--- src/rtl/counter_pkg.sv ---
// Shared state encoding and default widths for the sweep sequencer.
// Pure declarations: no latency, no flow control.
package counter_pkg;

  typedef enum logic [1:0] {
    IDLE = 2'd0,
    UP   = 2'd1,
    DOWN = 2'd2,
    DONE = 2'd3
  } sweep_state_t;

  localparam int DEF_WIDTH  = 4;
  localparam int DEF_PASS_W = 4;

endpackage

--- src/rtl/updown_counter_core.sv ---
// Loadable up/down counter; load wins over en. q updates one edge after the request.
// No backpressure: every request is taken on the next rising edge.
module updown_counter_core #(
  parameter int WIDTH = counter_pkg::DEF_WIDTH
) (
  input  logic             clk,
  input  logic             rst_n,
  input  logic             en,
  input  logic             load,
  input  logic [WIDTH-1:0] load_val,
  input  logic             up_down,
  output logic [WIDTH-1:0] q
);

  always_ff @(posedge clk or negedge rst_n) begin
    if (!rst_n) begin
      q <= '0;
    end else if (load) begin
      q <= load_val;
    end else if (en) begin
      q <= up_down ? q + WIDTH'(1) : q - WIDTH'(1);
    end
  end

endmodule

--- src/rtl/counter_sweep_ctrl.sv ---
// Sweeps the counter lo->hi->lo for a captured number of passes; start accepted in IDLE, q=lo one edge later.
// pause freezes q and state in UP/DOWN; start is ignored while a sweep or its DONE cycle is in progress.
module counter_sweep_ctrl
  import counter_pkg::*;
#(
  parameter int WIDTH  = DEF_WIDTH,
  parameter int PASS_W = DEF_PASS_W
) (
  input  logic              clk,
  input  logic              rst_n,
  input  logic              start,
  input  logic              pause,
  input  logic [WIDTH-1:0]  lo,
  input  logic [WIDTH-1:0]  hi,
  input  logic [PASS_W-1:0] passes,
  output logic [WIDTH-1:0]  q,
  output logic              up_down,
  output logic              busy,
  output logic              done,
  output logic              err
);

  sweep_state_t      state;
  logic [WIDTH-1:0]  lo_r;
  logic [WIDTH-1:0]  hi_r;
  logic [PASS_W-1:0] passes_r;
  logic [PASS_W-1:0] pass_cnt;

  logic cfg_ok;
  logic last_pass;
  logic ctr_load;
  logic ctr_en;
  logic ctr_dir;

  assign cfg_ok    = (lo < hi) && (passes != '0);
  assign last_pass = (pass_cnt == passes_r - PASS_W'(1));

  // Counter direction is decided from the live q, since the turnaround step at
  // a bound happens on the same edge the registered up_down flips.
  always_comb begin
    ctr_load = 1'b0;
    ctr_en   = 1'b0;
    ctr_dir  = 1'b1;
    case (state)
      IDLE: ctr_load = start && cfg_ok;
      UP: begin
        if (!pause) begin
          ctr_en  = 1'b1;
          ctr_dir = (q != hi_r);
        end
      end
      DOWN: begin
        if (!pause) begin
          if (q != lo_r) begin
            ctr_en  = 1'b1;
            ctr_dir = 1'b0;
          end else if (!last_pass) begin
            ctr_en  = 1'b1;
            ctr_dir = 1'b1;
          end
        end
      end
      default: ;
    endcase
  end

  updown_counter_core #(.WIDTH(WIDTH)) u_core (
    .clk      (clk),
    .rst_n    (rst_n),
    .en       (ctr_en),
    .load     (ctr_load),
    .load_val (lo),
    .up_down  (ctr_dir),
    .q        (q)
  );

  always_ff @(posedge clk or negedge rst_n) begin
    if (!rst_n) begin
      state    <= IDLE;
      lo_r     <= '0;
      hi_r     <= '0;
      passes_r <= '0;
      pass_cnt <= '0;
      up_down  <= 1'b1;
      busy     <= 1'b0;
      done     <= 1'b0;
      err      <= 1'b0;
    end else begin
      done <= 1'b0;
      err  <= 1'b0;
      case (state)
        IDLE: begin
          if (start && cfg_ok) begin
            lo_r     <= lo;
            hi_r     <= hi;
            passes_r <= passes;
            pass_cnt <= '0;
            state    <= UP;
            busy     <= 1'b1;
            up_down  <= 1'b1;
          end else if (start) begin
            err <= 1'b1;
          end
        end
        UP: begin
          if (!pause && q == hi_r) begin
            state   <= DOWN;
            up_down <= 1'b0;
          end
        end
        DOWN: begin
          if (!pause && q == lo_r) begin
            up_down <= 1'b1;
            if (last_pass) begin
              state <= DONE;
              busy  <= 1'b0;
              done  <= 1'b1;
            end else begin
              pass_cnt <= pass_cnt + PASS_W'(1);
              state    <= UP;
            end
          end
        end
        default: begin
          state <= IDLE;
        end
      endcase
    end
  end

endmodule
--- config.mk ---
export PLATFORM = asap7
export DESIGN_NAME = counter_sweep_ctrl
export DESIGN_NICKNAME = d
export VERILOG_FILES = /design/src/rtl/counter_pkg.sv /design/src/rtl/updown_counter_core.sv /design/src/rtl/counter_sweep_ctrl.sv
export SDC_FILE = /design/constraint.sdc
export NUM_CORES = 1
export LEC_CHECK = 0
export BUFFER_PORTS_ARGS = -buffer_cell BUFx2_ASAP7_75t_R
export CORE_UTILIZATION = 58
export CORNER = TC
export CTS_BUF_LIST = BUFx8_ASAP7_75t_R BUFx16f_ASAP7_75t_R
export CTS_CLUSTER_DIAMETER = 40
export CTS_CLUSTER_SIZE = 20
export DETAILED_ROUTE_END_ITERATION = 7
export HOLD_SLACK_MARGIN = 8.0
export PLACE_DENSITY = 0.91
export SYNTH_ARGS = -nofsm -noshare
export SYNTH_HDL_FRONTEND = slang
export SYNTH_HIERARCHICAL = 1
export SYNTH_MINIMUM_KEEP_SIZE = 0
export SYNTH_SLANG_ARGS = --single-unit
--- constraint.sdc ---
# times in ps, capacitances in fF
create_clock -name clk -period 420 [get_ports clk]
set_clock_uncertainty 5 [all_clocks]
set_input_delay 42 -clock clk [delete_from_list [all_inputs] [get_ports clk]]
set_output_delay 42 -clock clk [all_outputs]
set_load 0.5 [all_outputs]
==> results.rst, run 1 <==
.. list-table::
   :header-rows: 1

   * - Metric
     - Value
   * - Mean routed wirelength per cell
     - 1.57 um
   * - Start-to-end type of the worst setup path
     - flip-flop to flip-flop
   * - Final Hold Violating Endpoints
     - 0
   * - Bufs and invs on worst path
     - 2
   * - Number of nets in the finished design
     - 248
   * - FMAX
     - 2520 MHz
   * - Proportion of register bits with asynchronous set or reset after synthesis
     - 100%
   * - Drt first pass iters
     - 2
   * - Maximum fanout along the worst path
     - 4
   * - Final standard cell area without fillers
     - 30.0 um2
   * - Buffer cell driving the clock tree root
     - BUFx8_ASAP7_75t_R
   * - Routability Congestion
     - 0.500
   * - Total vias in the final route
     - 1767
   * - Synthesized area per cell
     - 0.141 um2
   * - Chip width
     - 8.62 um
   * - Remaining design rule violation count
     - 0
   * - Max capacitance violation total
     - 0
   * - Transition at the pin with the smallest max-transition slack
     - 115 ps
   * - Number of synthesized register bits
     - 26
   * - H-Tree Depth
     - 1
   * - TritonCTS buffer count
     - 3
   * - Synth area leaders
     - DFFASRHQNx1_ASAP7_75t_R 39%, AO21x1_ASAP7_75t_R 6.5%, XNOR2x2_ASAP7_75t_R 5.7%
   * - Mapped Cells
     - 180
   * - IO Pins
     - 24
   * - Longest individual stage delay on the worst path
     - 76 ps
   * - Sum Neg Setup Slack
     - 0 ps
   * - Part of the Yosys area used for sequential elements
     - 38.8%
   * - Worst-case vdd ir drop
     - 3210 uV
   * - Worst skew pair latency
     - 46 ps
   * - HPWL after DPL
     - 344 um
   * - Initial standard-cell utilization of the core
     - 59.5%
   * - Critical Path Start Type
     - flip-flop
   * - Final worst path period share
     - 94.6%
   * - Post-cts repair resize count
     - 0
   * - Time the worst path needs with I/O delays and setup
     - 397 ps
   * - Distinct cells, synth
     - 39
   * - Cells traversed along the worst timing path
     - INVx2 > XNOR2x2 > OR4x1 > OR3x1 > AO21x1 > INVx4 > FAx1 > XOR2x2 > AND2x4 > XNOR2x1 > AO21x1
   * - Post-CTS clock slew at the launch and capture registers of the worst setup and hold paths
     - 19 ps
   * - First-pass GRT wire length
     - 741 um
   * - Slew headroom
     - 64.2%
   * - Cell repeated most along the worst path
     - AO21x1_ASAP7_75t_R
   * - Yosys warning total
     - 33
   * - Largest net degree at the start of global routing
     - 27
   * - Number of inserted diodes
     - 0
   * - Design Power
     - 406 uW
   * - First-iteration detailed-routing DRC count
     - 44
   * - Syn-to-layout area delta
     - 18.1%
   * - Buffers inserted during post-CTS setup optimization
     - 0
   * - Routed Antenna Nets
     - 0
   * - Floorplan die height
     - 8.62 um
   * - Placed Cells incl. Taps
     - 273
   * - M3 track utilization from global routing
     - 15.3%
   * - Cell Pwr Density
     - 13500 mW/mm2
   * - Number of max-slew violations in the final report
     - 0
   * - M4 Usage GRT
     - 1.52%
   * - Port Buf Inserts
     - 23
   * - Hold_buf cts
     - 1
   * - Total track usage
     - 7.55%
   * - Critical path endpoint category
     - flip-flop
   * - Fraction of final layout cells with drive strength greater than 1
     - 30.0%
   * - # rows
     - 24
   * - Overall routed net length
     - 436 um
   * - Library cell contributing the largest single delay on the critical path
     - DFFASRHQNx1_ASAP7_75t_R
   * - Global-route track usage on M2
     - 16.6%
   * - Final count of negative-setup-slack endpoints
     - 0
   * - Number of global-route vias before repair
     - 1672
   * - Worst hold path class
     - input port to flip-flop
   * - Sinks on Clock Net
     - 26
   * - DIE AREA
     - 74.3 um2
   * - Status
     - completed
   * - Family with the most delay on the worst path
     - XOR/XNOR gates
   * - CP Data Required Time
     - 446 ps
   * - Placed inst area
     - 29.3 um2
   * - Ranking of synthesized cells by instance count
     - 26 x DFFASRHQNx1_ASAP7_75t_R, 20 x INVx1_ASAP7_75t_R, 19 x AO21x1_ASAP7_75t_R
   * - Non-filler instance count after layout
     - 278
   * - Mean number of vias per cell
     - 6.36
   * - Core region area
     - 42.7 um2
   * - Most common cell in the synthesized netlist
     - DFFASRHQNx1_ASAP7_75t_R
   * - P_leak
     - 0.0199 uW
   * - Clock tree buffer depth
     - 2
   * - Most frequently used flop master after synthesis
     - DFFASRHQNx1_ASAP7_75t_R
   * - Arrival time reported for the critical path endpoint
     - 423 ps
   * - Most Used Layer, Global Route
     - M2
   * - Library cell occupying the most area in the post-synthesis netlist
     - DFFASRHQNx1_ASAP7_75t_R
   * - Cell Area, Synth
     - 25.4 um2
   * - Aggregate global routing overflow
     - 0
   * - Area share of the leading cell type in the synthesized netlist
     - 38.8%
   * - CTS tree
     - done
   * - RSZ-0062 raised after global routing
     - false
   * - Post-route worst hold slack
     - 10.7 ps
==> per-stage QoR <==
step | util, % | setup slack [ps]
finish | 70.3 | 22.8
global route | 70.3 | 11.8
CTS | 70.3 | 23.7
detailed placement | 68.7 | 24.6
global placement | 68.7 | 33.7
floorplan | - | 40.7
==> flip-flops by register name, summed over array words and instances (netlist names) <==
| name | count |
|---|---|
| busy | 1 |
| done | 1 |
| err | 1 |
| hi_r | 4 |
| lo_r | 4 |
| pass_cnt | 4 |
| passes_r | 4 |
| state | 2 |
| u_core/q | 4 |
| up_down | 1 |
==> worst paths after layout <==
path                                   from           to  slack (ps)  cells past startpoint
worst min-delay path                  hi[0]      hi_r[0]          11                      2
min in group asynchronous             rst_n  passes_r[1]          22                      2
worst max register to register  u_core/q[2]  u_core/q[2]          23                     11
worst max-delay path            u_core/q[2]  u_core/q[2]          23                     11
worst min register to register         busy         busy          53                      1
max in group asynchronous             rst_n      up_down         331                      2
==> logic make-up (layout without fill, tap and decap cells) <==
kind of cell             after synthesis  after routing  share of synthesized area, %
AO/OA/AOI/OAI                         39             39                          16.0
buffers and inverters                 29             55                          6.26
AND/OR/NAND/NOR                       65             65                          26.1
flip-flops                            26             26                          38.8
other                                  2             26                         0.344
adder cells (fa/ha/maj)                1              1                         0.804
XOR/XNOR                              18             18                          11.7
==> power breakdown <==
part	switching [uW]	leakage (uW)	total, uW	internal, uW
sequential	33.0	0.00436	140	107
clock	23.7	0.000793	49.2	25.4
combinational	98.2	0.0147	217	119
total	155	0.0199	406	251
==> per-layer routing <==
layer	share of wire (%)	wire, um	vias up
M7	0	0	-
M6	0	0	0
M5	4.6	20	0
M4	9.6	42	16
M3	51	221	116
M2	35	152	961
M1	-	-	674
==> layout by cell type (no fill, tap or decap), types with 3 or more instances in the layout <==
master / n
DFFASRHQNx1_ASAP7_75t_R: 26
TIEHIx1_ASAP7_75t_R: 26
BUFx2_ASAP7_75t_R: 24
INVx1_ASAP7_75t_R: 20
AO21x1_ASAP7_75t_R: 19
NOR2x1_ASAP7_75t_R: 14
AND3x1_ASAP7_75t_R: 9
XNOR2x2_ASAP7_75t_R: 9
NAND2x1_ASAP7_75t_R: 8
OR3x1_ASAP7_75t_R: 6
XNOR2x1_ASAP7_75t_R: 6
OR4x1_ASAP7_75t_R: 5
AND2x2_ASAP7_75t_R: 4
OA211x2_ASAP7_75t_R: 4
OA21x2_ASAP7_75t_R: 4
OR2x2_ASAP7_75t_R: 3
AOI21x1_ASAP7_75t_R: 3
XOR2x2_ASAP7_75t_R: 3
AND4x1_ASAP7_75t_R: 3
BUFx8_ASAP7_75t_R: 3
BUFx3_ASAP7_75t_R: 3
INVx2_ASAP7_75t_R: 3
==> worst reg2reg max path: cells and delay by family (launching register included) <==
kind | cells | stage delay, ps
flops | 1 | 76
buf+inv | 2 | 38
compound gates | 2 | 57
simple gates | 3 | 88
xor+xnor | 3 | 99
fa+ha+maj | 1 | 19
==> area by class of cell <==
| type | count | area [um2] |
|---|---|---|
| fillers | 222 | 12.7 |
| inverters | 24 | 1.14 |
| multi-input cells | 123 | 13.9 |
| clock inverters | 1 | 0.0729 |
| repair buffers | 27 | 2.01 |
| well taps | 48 | 1.40 |
| tie cells | 26 | 1.14 |
| flip-flops and latches | 26 | 9.86 |
| clock buffers | 3 | 0.525 |
Power figures use the tool's default switching activity.
==> run 2, diff against run 1 <==
- BUFFER_PORTS_ARGS: -buffer_cell BUFx2_ASAP7_75t_R -> -buffer_cell BUFx4_ASAP7_75t_R
- CORE_UTILIZATION: 58 -> 30
- HOLD_SLACK_MARGIN: 8.0 -> default
- PLACE_DENSITY: 0.91 -> 0.59
==> results.rst, run 2 (synthesized netlist as in run 1, its figures left out) <==
.. list-table::
   :header-rows: 1

   * - Metric
     - Value
   * - Hold_buf cts
     - 1 (unchanged)
   * - Total track usage
     - 4.59% (-3.0 points)
   * - Routability Congestion
     - 0.531 (+6.1%)
   * - # rows
     - 33 (+38%)
   * - Chip width
     - 11.2 um (+30%)
   * - Total vias in the final route
     - 1683 (-4.8%)
   * - First-iteration detailed-routing DRC count
     - 33 (-25%)
   * - Routed Antenna Nets
     - 0 (unchanged)
   * - Number of max-slew violations in the final report
     - 0 (unchanged)
   * - Number of nets in the finished design
     - 247 (-0.40%)
   * - Net load switching power
     - 151 uW (-2.5%)
   * - Clock tree buffer depth
     - 2 (unchanged)
   * - Syn-to-layout area delta
     - 22.2%
   * - First-pass GRT wire length
     - 736 um (-0.67%)
   * - Post-CTS clock slew at the launch and capture registers of the worst setup and hold paths
     - 18 ps (about the same)
   * - Final count of negative-setup-slack endpoints
     - 0 (unchanged)
   * - Start-to-end type of the worst setup path
     - flip-flop to flip-flop
   * - Number of inserted diodes
     - 0 (unchanged)
   * - Arrival time reported for the critical path endpoint
     - 421 ps (-3 ps)
   * - Share of total power in sequential cells
     - 34.9% (+0.4 points)
   * - Floorplan die height
     - 11.2 um (+30%)
   * - Worst skew pair latency
     - 46 ps (about the same)
   * - Transition at the pin with the smallest max-transition slack
     - 112 ps (-2.17 ps)
   * - Critical path endpoint category
     - flip-flop
   * - Final Hold Violating Endpoints
     - 0 (unchanged)
   * - Largest net degree at the start of global routing
     - 27 (unchanged)
   * - Final worst path period share
     - 93.8% (-0.79 points)
   * - Design Power
     - 405 uW (-0.33%)
   * - Number of global-route vias before repair
     - 1618 (-3.2%)
   * - Worst hold path class
     - input port to async pin
   * - P_leak
     - 0.0211 uW (+6.1%)
   * - Post-cts repair resize count
     - 0 (unchanged)
   * - Critical Path Start Type
     - flip-flop
   * - Mean number of vias per cell
     - 5.72 (-9.9%)
   * - Sum Neg Setup Slack
     - 0 ps (unchanged)
   * - Share of power burned in combinational logic
     - 53.7% (+0.3 points)
   * - Drt first pass iters
     - 3 (+1)
   * - Most used cells in the layout excluding fill and tap cells
     - 26 x DFFASRHQNx1_ASAP7_75t_R, 26 x TIEHIx1_ASAP7_75t_R, 23 x BUFx4_ASAP7_75t_R
   * - Sinks on Clock Net
     - 26 (unchanged)
   * - Final core utilization
     - 38.2% (-32 points)
   * - Initial standard-cell utilization of the core
     - 31.2% (-28 points)
   * - Fraction of final layout cells with drive strength greater than 1
     - 29.4% (-0.61 points)
   * - Maximum fanout along the worst path
     - 4 (unchanged)
   * - RSZ-0062 raised after global routing
     - false
   * - Aggregate global routing overflow
     - 0 (unchanged)
   * - FMAX
     - 2540 MHz (+0.84%)
   * - Buffer cell driving the clock tree root
     - BUFx8_ASAP7_75t_R
   * - Worst-case vdd ir drop
     - 2680 uV (-17%)
   * - Overall routed net length
     - 448 um (+2.8%)
   * - Clk pwr share
     - 11.5% (-0.6 points)
   * - Core region area
     - 81.3 um2 (+90%)
   * - Slew headroom
     - 64.9% (+0.68 points)
   * - Status
     - completed
   * - Switching power share of the total
     - 37.3% (-0.82 points)
   * - HPWL after DPL
     - 355 um (+3.3%)
   * - Mean routed wirelength per cell
     - 1.52 um (-2.8%)
   * - Remaining design rule violation count
     - 0 (unchanged)
   * - CP Data Required Time
     - 447 ps (about the same)
   * - Buffers inserted during post-CTS setup optimization
     - 0 (unchanged)
   * - H-Tree Depth
     - 1 (unchanged)
   * - Max capacitance violation total
     - 0 (unchanged)
   * - IO Pins
     - 24 (unchanged)
   * - TritonCTS buffer count
     - 3 (unchanged)
   * - Time the worst path needs with I/O delays and setup
     - 394 ps (-3.31 ps)
   * - DIE AREA
     - 125 um2 (+69%)
   * - Port Buf Inserts
     - 23 (unchanged)
   * - Cell Pwr Density
     - 13000 mW/mm2 (-3.7%)
   * - CTS tree
     - done
   * - Cell-internal power
     - 253 uW (+1.0%)
[run 2: changes by cell type in the layout (fill, tap and decap cells not counted), sizes merged]
cell	previous run	this run
INV	25	24
BUF	30	29
[run 2: per-layer routing]
metal  track usage (%)  vias up  wire, um
M4                1.10       16        23
M2                10.7      941       197
M7                   0        -         0
M6                   0        0         0
M1                   -      671         -
M5                1.72        0        16
M3                8.93       55       211
[run 2: stage by stage]
stage / area (um2) / setup WS, ps / instances / hold slack [ps]
finish: 31.0 / 26.1 / 294 / 11.7
global route: 31.0 / 14.3 / 294 / 14.9
global placement: 30.4 / 32.1 / 290 / 51.3
floorplan: 26.4 / 40.7 / 204 / 10.3
detailed placement: 30.4 / 28.5 / 290 / 51.6
CTS: 31.0 / 26.7 / 294 / 14.8
[run 2: area by class of cell]
| class | instances | area (um2) |
|---|---|---|
| tie cells | 26 | 1.14 |
| clock buffers | 3 | 0.525 |
| well taps | 66 | 1.92 |
| flip-flops and latches | 26 | 9.86 |
| inverters | 24 | 1.14 |
| repair buffers | 26 | 2.60 |
| fillers | 422 | 50.3 |
| multi-input cells | 123 | 13.9 |
[run 2: path summary, 6_finish.rpt]
path	start	endpoint	slack [ps]	depth (start not counted)
worst max-delay path	u_core/q[2]	u_core/q[2]	26	11
worst min-delay path	rst_n	lo_r[0]	12	2
worst max register to register	u_core/q[2]	u_core/q[2]	26	11
worst min register to register	busy	busy	55	1
max in group asynchronous	rst_n	up_down	352	2
min in group clk	start	err	18	2
[run 2: power groups by stage]
stage / logic (uW) / registers (uW) / clock network [uW]
finish: 217 / 141 / 46.4
global route: 228 / 144 / 49.5
CTS: 218 / 142 / 47.1
detailed placement: 217 / 143 / 0
global placement: 215 / 144 / 0
floorplan: 193 / 134 / 0
[run 2: worst max-delay path: stages, from the launching register on]
cell and delay, ps:
DFFASRHQNx1_ASAP7_75t_R 76, INVx2_ASAP7_75t_R 24, XNOR2x2_ASAP7_75t_R 38, OR4x1_ASAP7_75t_R 38, OR3x1_ASAP7_75t_R 30, AO21x1_ASAP7_75t_R 34, INVx4_ASAP7_75t_R 13, FAx1_ASAP7_75t_R 19
XOR2x2_ASAP7_75t_R 40, AND2x4_ASAP7_75t_R 19, XNOR2x1_ASAP7_75t_R 20, AO21x1_ASAP7_75t_R 21
==> run 3, diff against run 2 <==
- PLACE_DENSITY: 0.59 -> 0.55
==> results.rst, run 3 (synthesized netlist as in run 1, its figures left out) <==
.. list-table::
   :header-rows: 1

   * - Metric
     - Value
   * - Chip width
     - 11.2 um (unchanged)
   * - Filler cell count
     - 426 (+0.95%)
   * - Mean number of vias per cell
     - 5.75 (+0.40%)
   * - Final count of negative-setup-slack endpoints
     - 0 (unchanged)
   * - Core region area
     - 81.3 um2 (unchanged)
   * - Remaining design rule violation count
     - 0 (unchanged)
   * - Longest individual stage delay on the worst path
     - 75 ps (about the same)
   * - Clock tree buffer depth
     - 2 (unchanged)
   * - Max capacitance violation total
     - 0 (unchanged)
   * - IO Pins
     - 24 (unchanged)
   * - Fraction of final layout cells with drive strength greater than 1
     - 30.3% (+0.92 points)
   * - Cells traversed along the worst timing path
     - INVx2 > XNOR2x2 > OR4x1 > OR3x1 > AO21x1 > INVx4 > FAx1 > XOR2x2 > AND2x4 > XNOR2x1 > AO21x1
   * - Routability Congestion
     - 0.528 (-0.47%)
   * - Initial standard-cell utilization of the core
     - 31.2% (unchanged)
   * - RSZ-0062 raised after global routing
     - false
   * - Time the worst path needs with I/O delays and setup
     - 392 ps (-1.75 ps)
   * - # rows
     - 33 (unchanged)
   * - HPWL after DPL
     - 363 um (+2.3%)
   * - TritonCTS buffer count
     - 3 (unchanged)
   * - Buffer cell driving the clock tree root
     - BUFx8_ASAP7_75t_R
   * - Sinks on Clock Net
     - 26 (unchanged)
   * - Slew headroom
     - 73.1% (+8.3 points)
   * - Area of the multi-input gates
     - 13.9 um2 (unchanged)
   * - Number of max-slew violations in the final report
     - 0 (unchanged)
   * - Design Power
     - 418 uW (+3.3%)
   * - Final Hold Violating Endpoints
     - 0 (unchanged)
   * - Library cell contributing the largest single delay on the critical path
     - DFFASRHQNx1_ASAP7_75t_R
   * - Register area
     - 9.86 um2 (unchanged)
   * - Cell repeated most along the worst path
     - AO21x1_ASAP7_75t_R
   * - Total track usage
     - 4.80% (+0.21 points)
   * - P_leak
     - 0.0216 uW (+2.1%)
   * - Family with the most delay on the worst path
     - XOR/XNOR gates
   * - Arrival time reported for the critical path endpoint
     - 418 ps (-3 ps)
   * - First-iteration detailed-routing DRC count
     - 25 (-24%)
   * - Status
     - completed
   * - CP Data Required Time
     - 446 ps (about the same)
   * - Total vias in the final route
     - 1707 (+1.4%)
   * - FMAX
     - 2550 MHz (+0.45%)
   * - Critical path endpoint category
     - flip-flop
   * - Worst-case vdd ir drop
     - 2560 uV (-4.6%)
   * - Number of global-route vias before repair
     - 1661 (+2.7%)
   * - Critical Path Start Type
     - flip-flop
   * - Transition at the pin with the smallest max-transition slack
     - 86.0 ps (-26.4 ps)
   * - Port Buf Inserts
     - 23 (unchanged)
   * - Worst skew pair latency
     - 46 ps (about the same)
   * - Number of inserted diodes
     - 0 (unchanged)
   * - Mean routed wirelength per cell
     - 1.56 um (+2.3%)
   * - Final worst path period share
     - 93.4% (-0.42 points)
   * - Syn-to-layout area delta
     - 23.6%
   * - Number of nets in the finished design
     - 249 (+0.81%)
   * - Overall routed net length
     - 463 um (+3.3%)
   * - Cell Pwr Density
     - 13300 mW/mm2 (+2.1%)
   * - Start-to-end type of the worst setup path
     - flip-flop to flip-flop
   * - First-pass GRT wire length
     - 775 um (+5.3%)
   * - Floorplan die height
     - 11.2 um (unchanged)
   * - DIE AREA
     - 125 um2 (unchanged)
   * - Routed Antenna Nets
     - 0 (unchanged)
   * - Aggregate global routing overflow
     - 0 (unchanged)
   * - Drt first pass iters
     - 3 (unchanged)
   * - Sum Neg Setup Slack
     - 0 ps (unchanged)
   * - CTS tree
     - done
   * - Maximum fanout along the worst path
     - 4 (unchanged)
   * - Largest net degree at the start of global routing
     - 27 (unchanged)
   * - Worst hold path class
     - input port to async pin
   * - Post-CTS clock slew at the launch and capture registers of the worst setup and hold paths
     - 18 ps (about the same)
   * - Most used cells in the layout excluding fill and tap cells
     - 26 x DFFASRHQNx1_ASAP7_75t_R, 26 x TIEHIx1_ASAP7_75t_R, 23 x BUFx4_ASAP7_75t_R
   * - H-Tree Depth
     - 1 (unchanged)
   * - Bufs and invs on worst path
     - 2 (unchanged)
run 3: changes by cell type in the layout (fill, tap and decap cells not counted), sizes merged:
cell,previous run,this run
BUF,29,32
run 3: per-layer routing:
layer  vias up  part of all wire, %  GRT usage [%]  wire, um
M1         675                    -              -         -
M2         952                   45           11.4       207
M3          65                   46           9.08       211
M4          15                  5.8           1.30        27
M5           0                  3.5           1.69        16
M6           0                    0              0         0
M7           -                    0              0         0
run 3: layout make-up:
cell class                      count  area share, %
Multi-Input combinational cell    123           44.2
Sequential cell                    26           31.4
Timing Repair Buffer               28           8.82
Tap cell                           66           6.13
Inverter                           24           3.62
Tie cell                           26           3.62
Clock buffer                        4           2.23
run 3: repair_timing:
action / CTS / global route
endpoints found under the hold margin: 4 / 0
hold buffers: 1 / 0
setup buffers: 0 / 0
gates resized for setup: 0 / 0
run 3: final timing paths:
path / from / to / cells after the start / slack, ps
setup / recovery: u_core/q[2] / u_core/q[2] / 11 / 28
hold / removal: rst_n / hi_r[0] / 2 / 14
setup reg to reg: u_core/q[2] / u_core/q[2] / 11 / 28
hold reg to reg: busy / busy / 1 / 55
max in group asynchronous: rst_n / up_down / 2 / 354
min in group clk: start / err / 2 / 18
run 3: per-stage QoR:
stage	cells	util (%)	hold WS [ps]	instance area (um2)	worst slack, ps
global placement	292	37.7	53.0	30.6	32.1
detailed placement	292	37.7	51.7	30.6	29.2
floorplan	204	-	10.3	26.4	40.7
CTS	297	38.6	14.2	31.4	28.0
global route	297	38.6	14.5	31.4	18.1
finish	297	38.6	13.8	31.4	27.9
run 3: power by group:
part	total, uW	internal, uW	switching (uW)
clock network	55.8	32.4	23.4
logic	224	125	98.3
registers	138	107	31.5
total	418	265	153
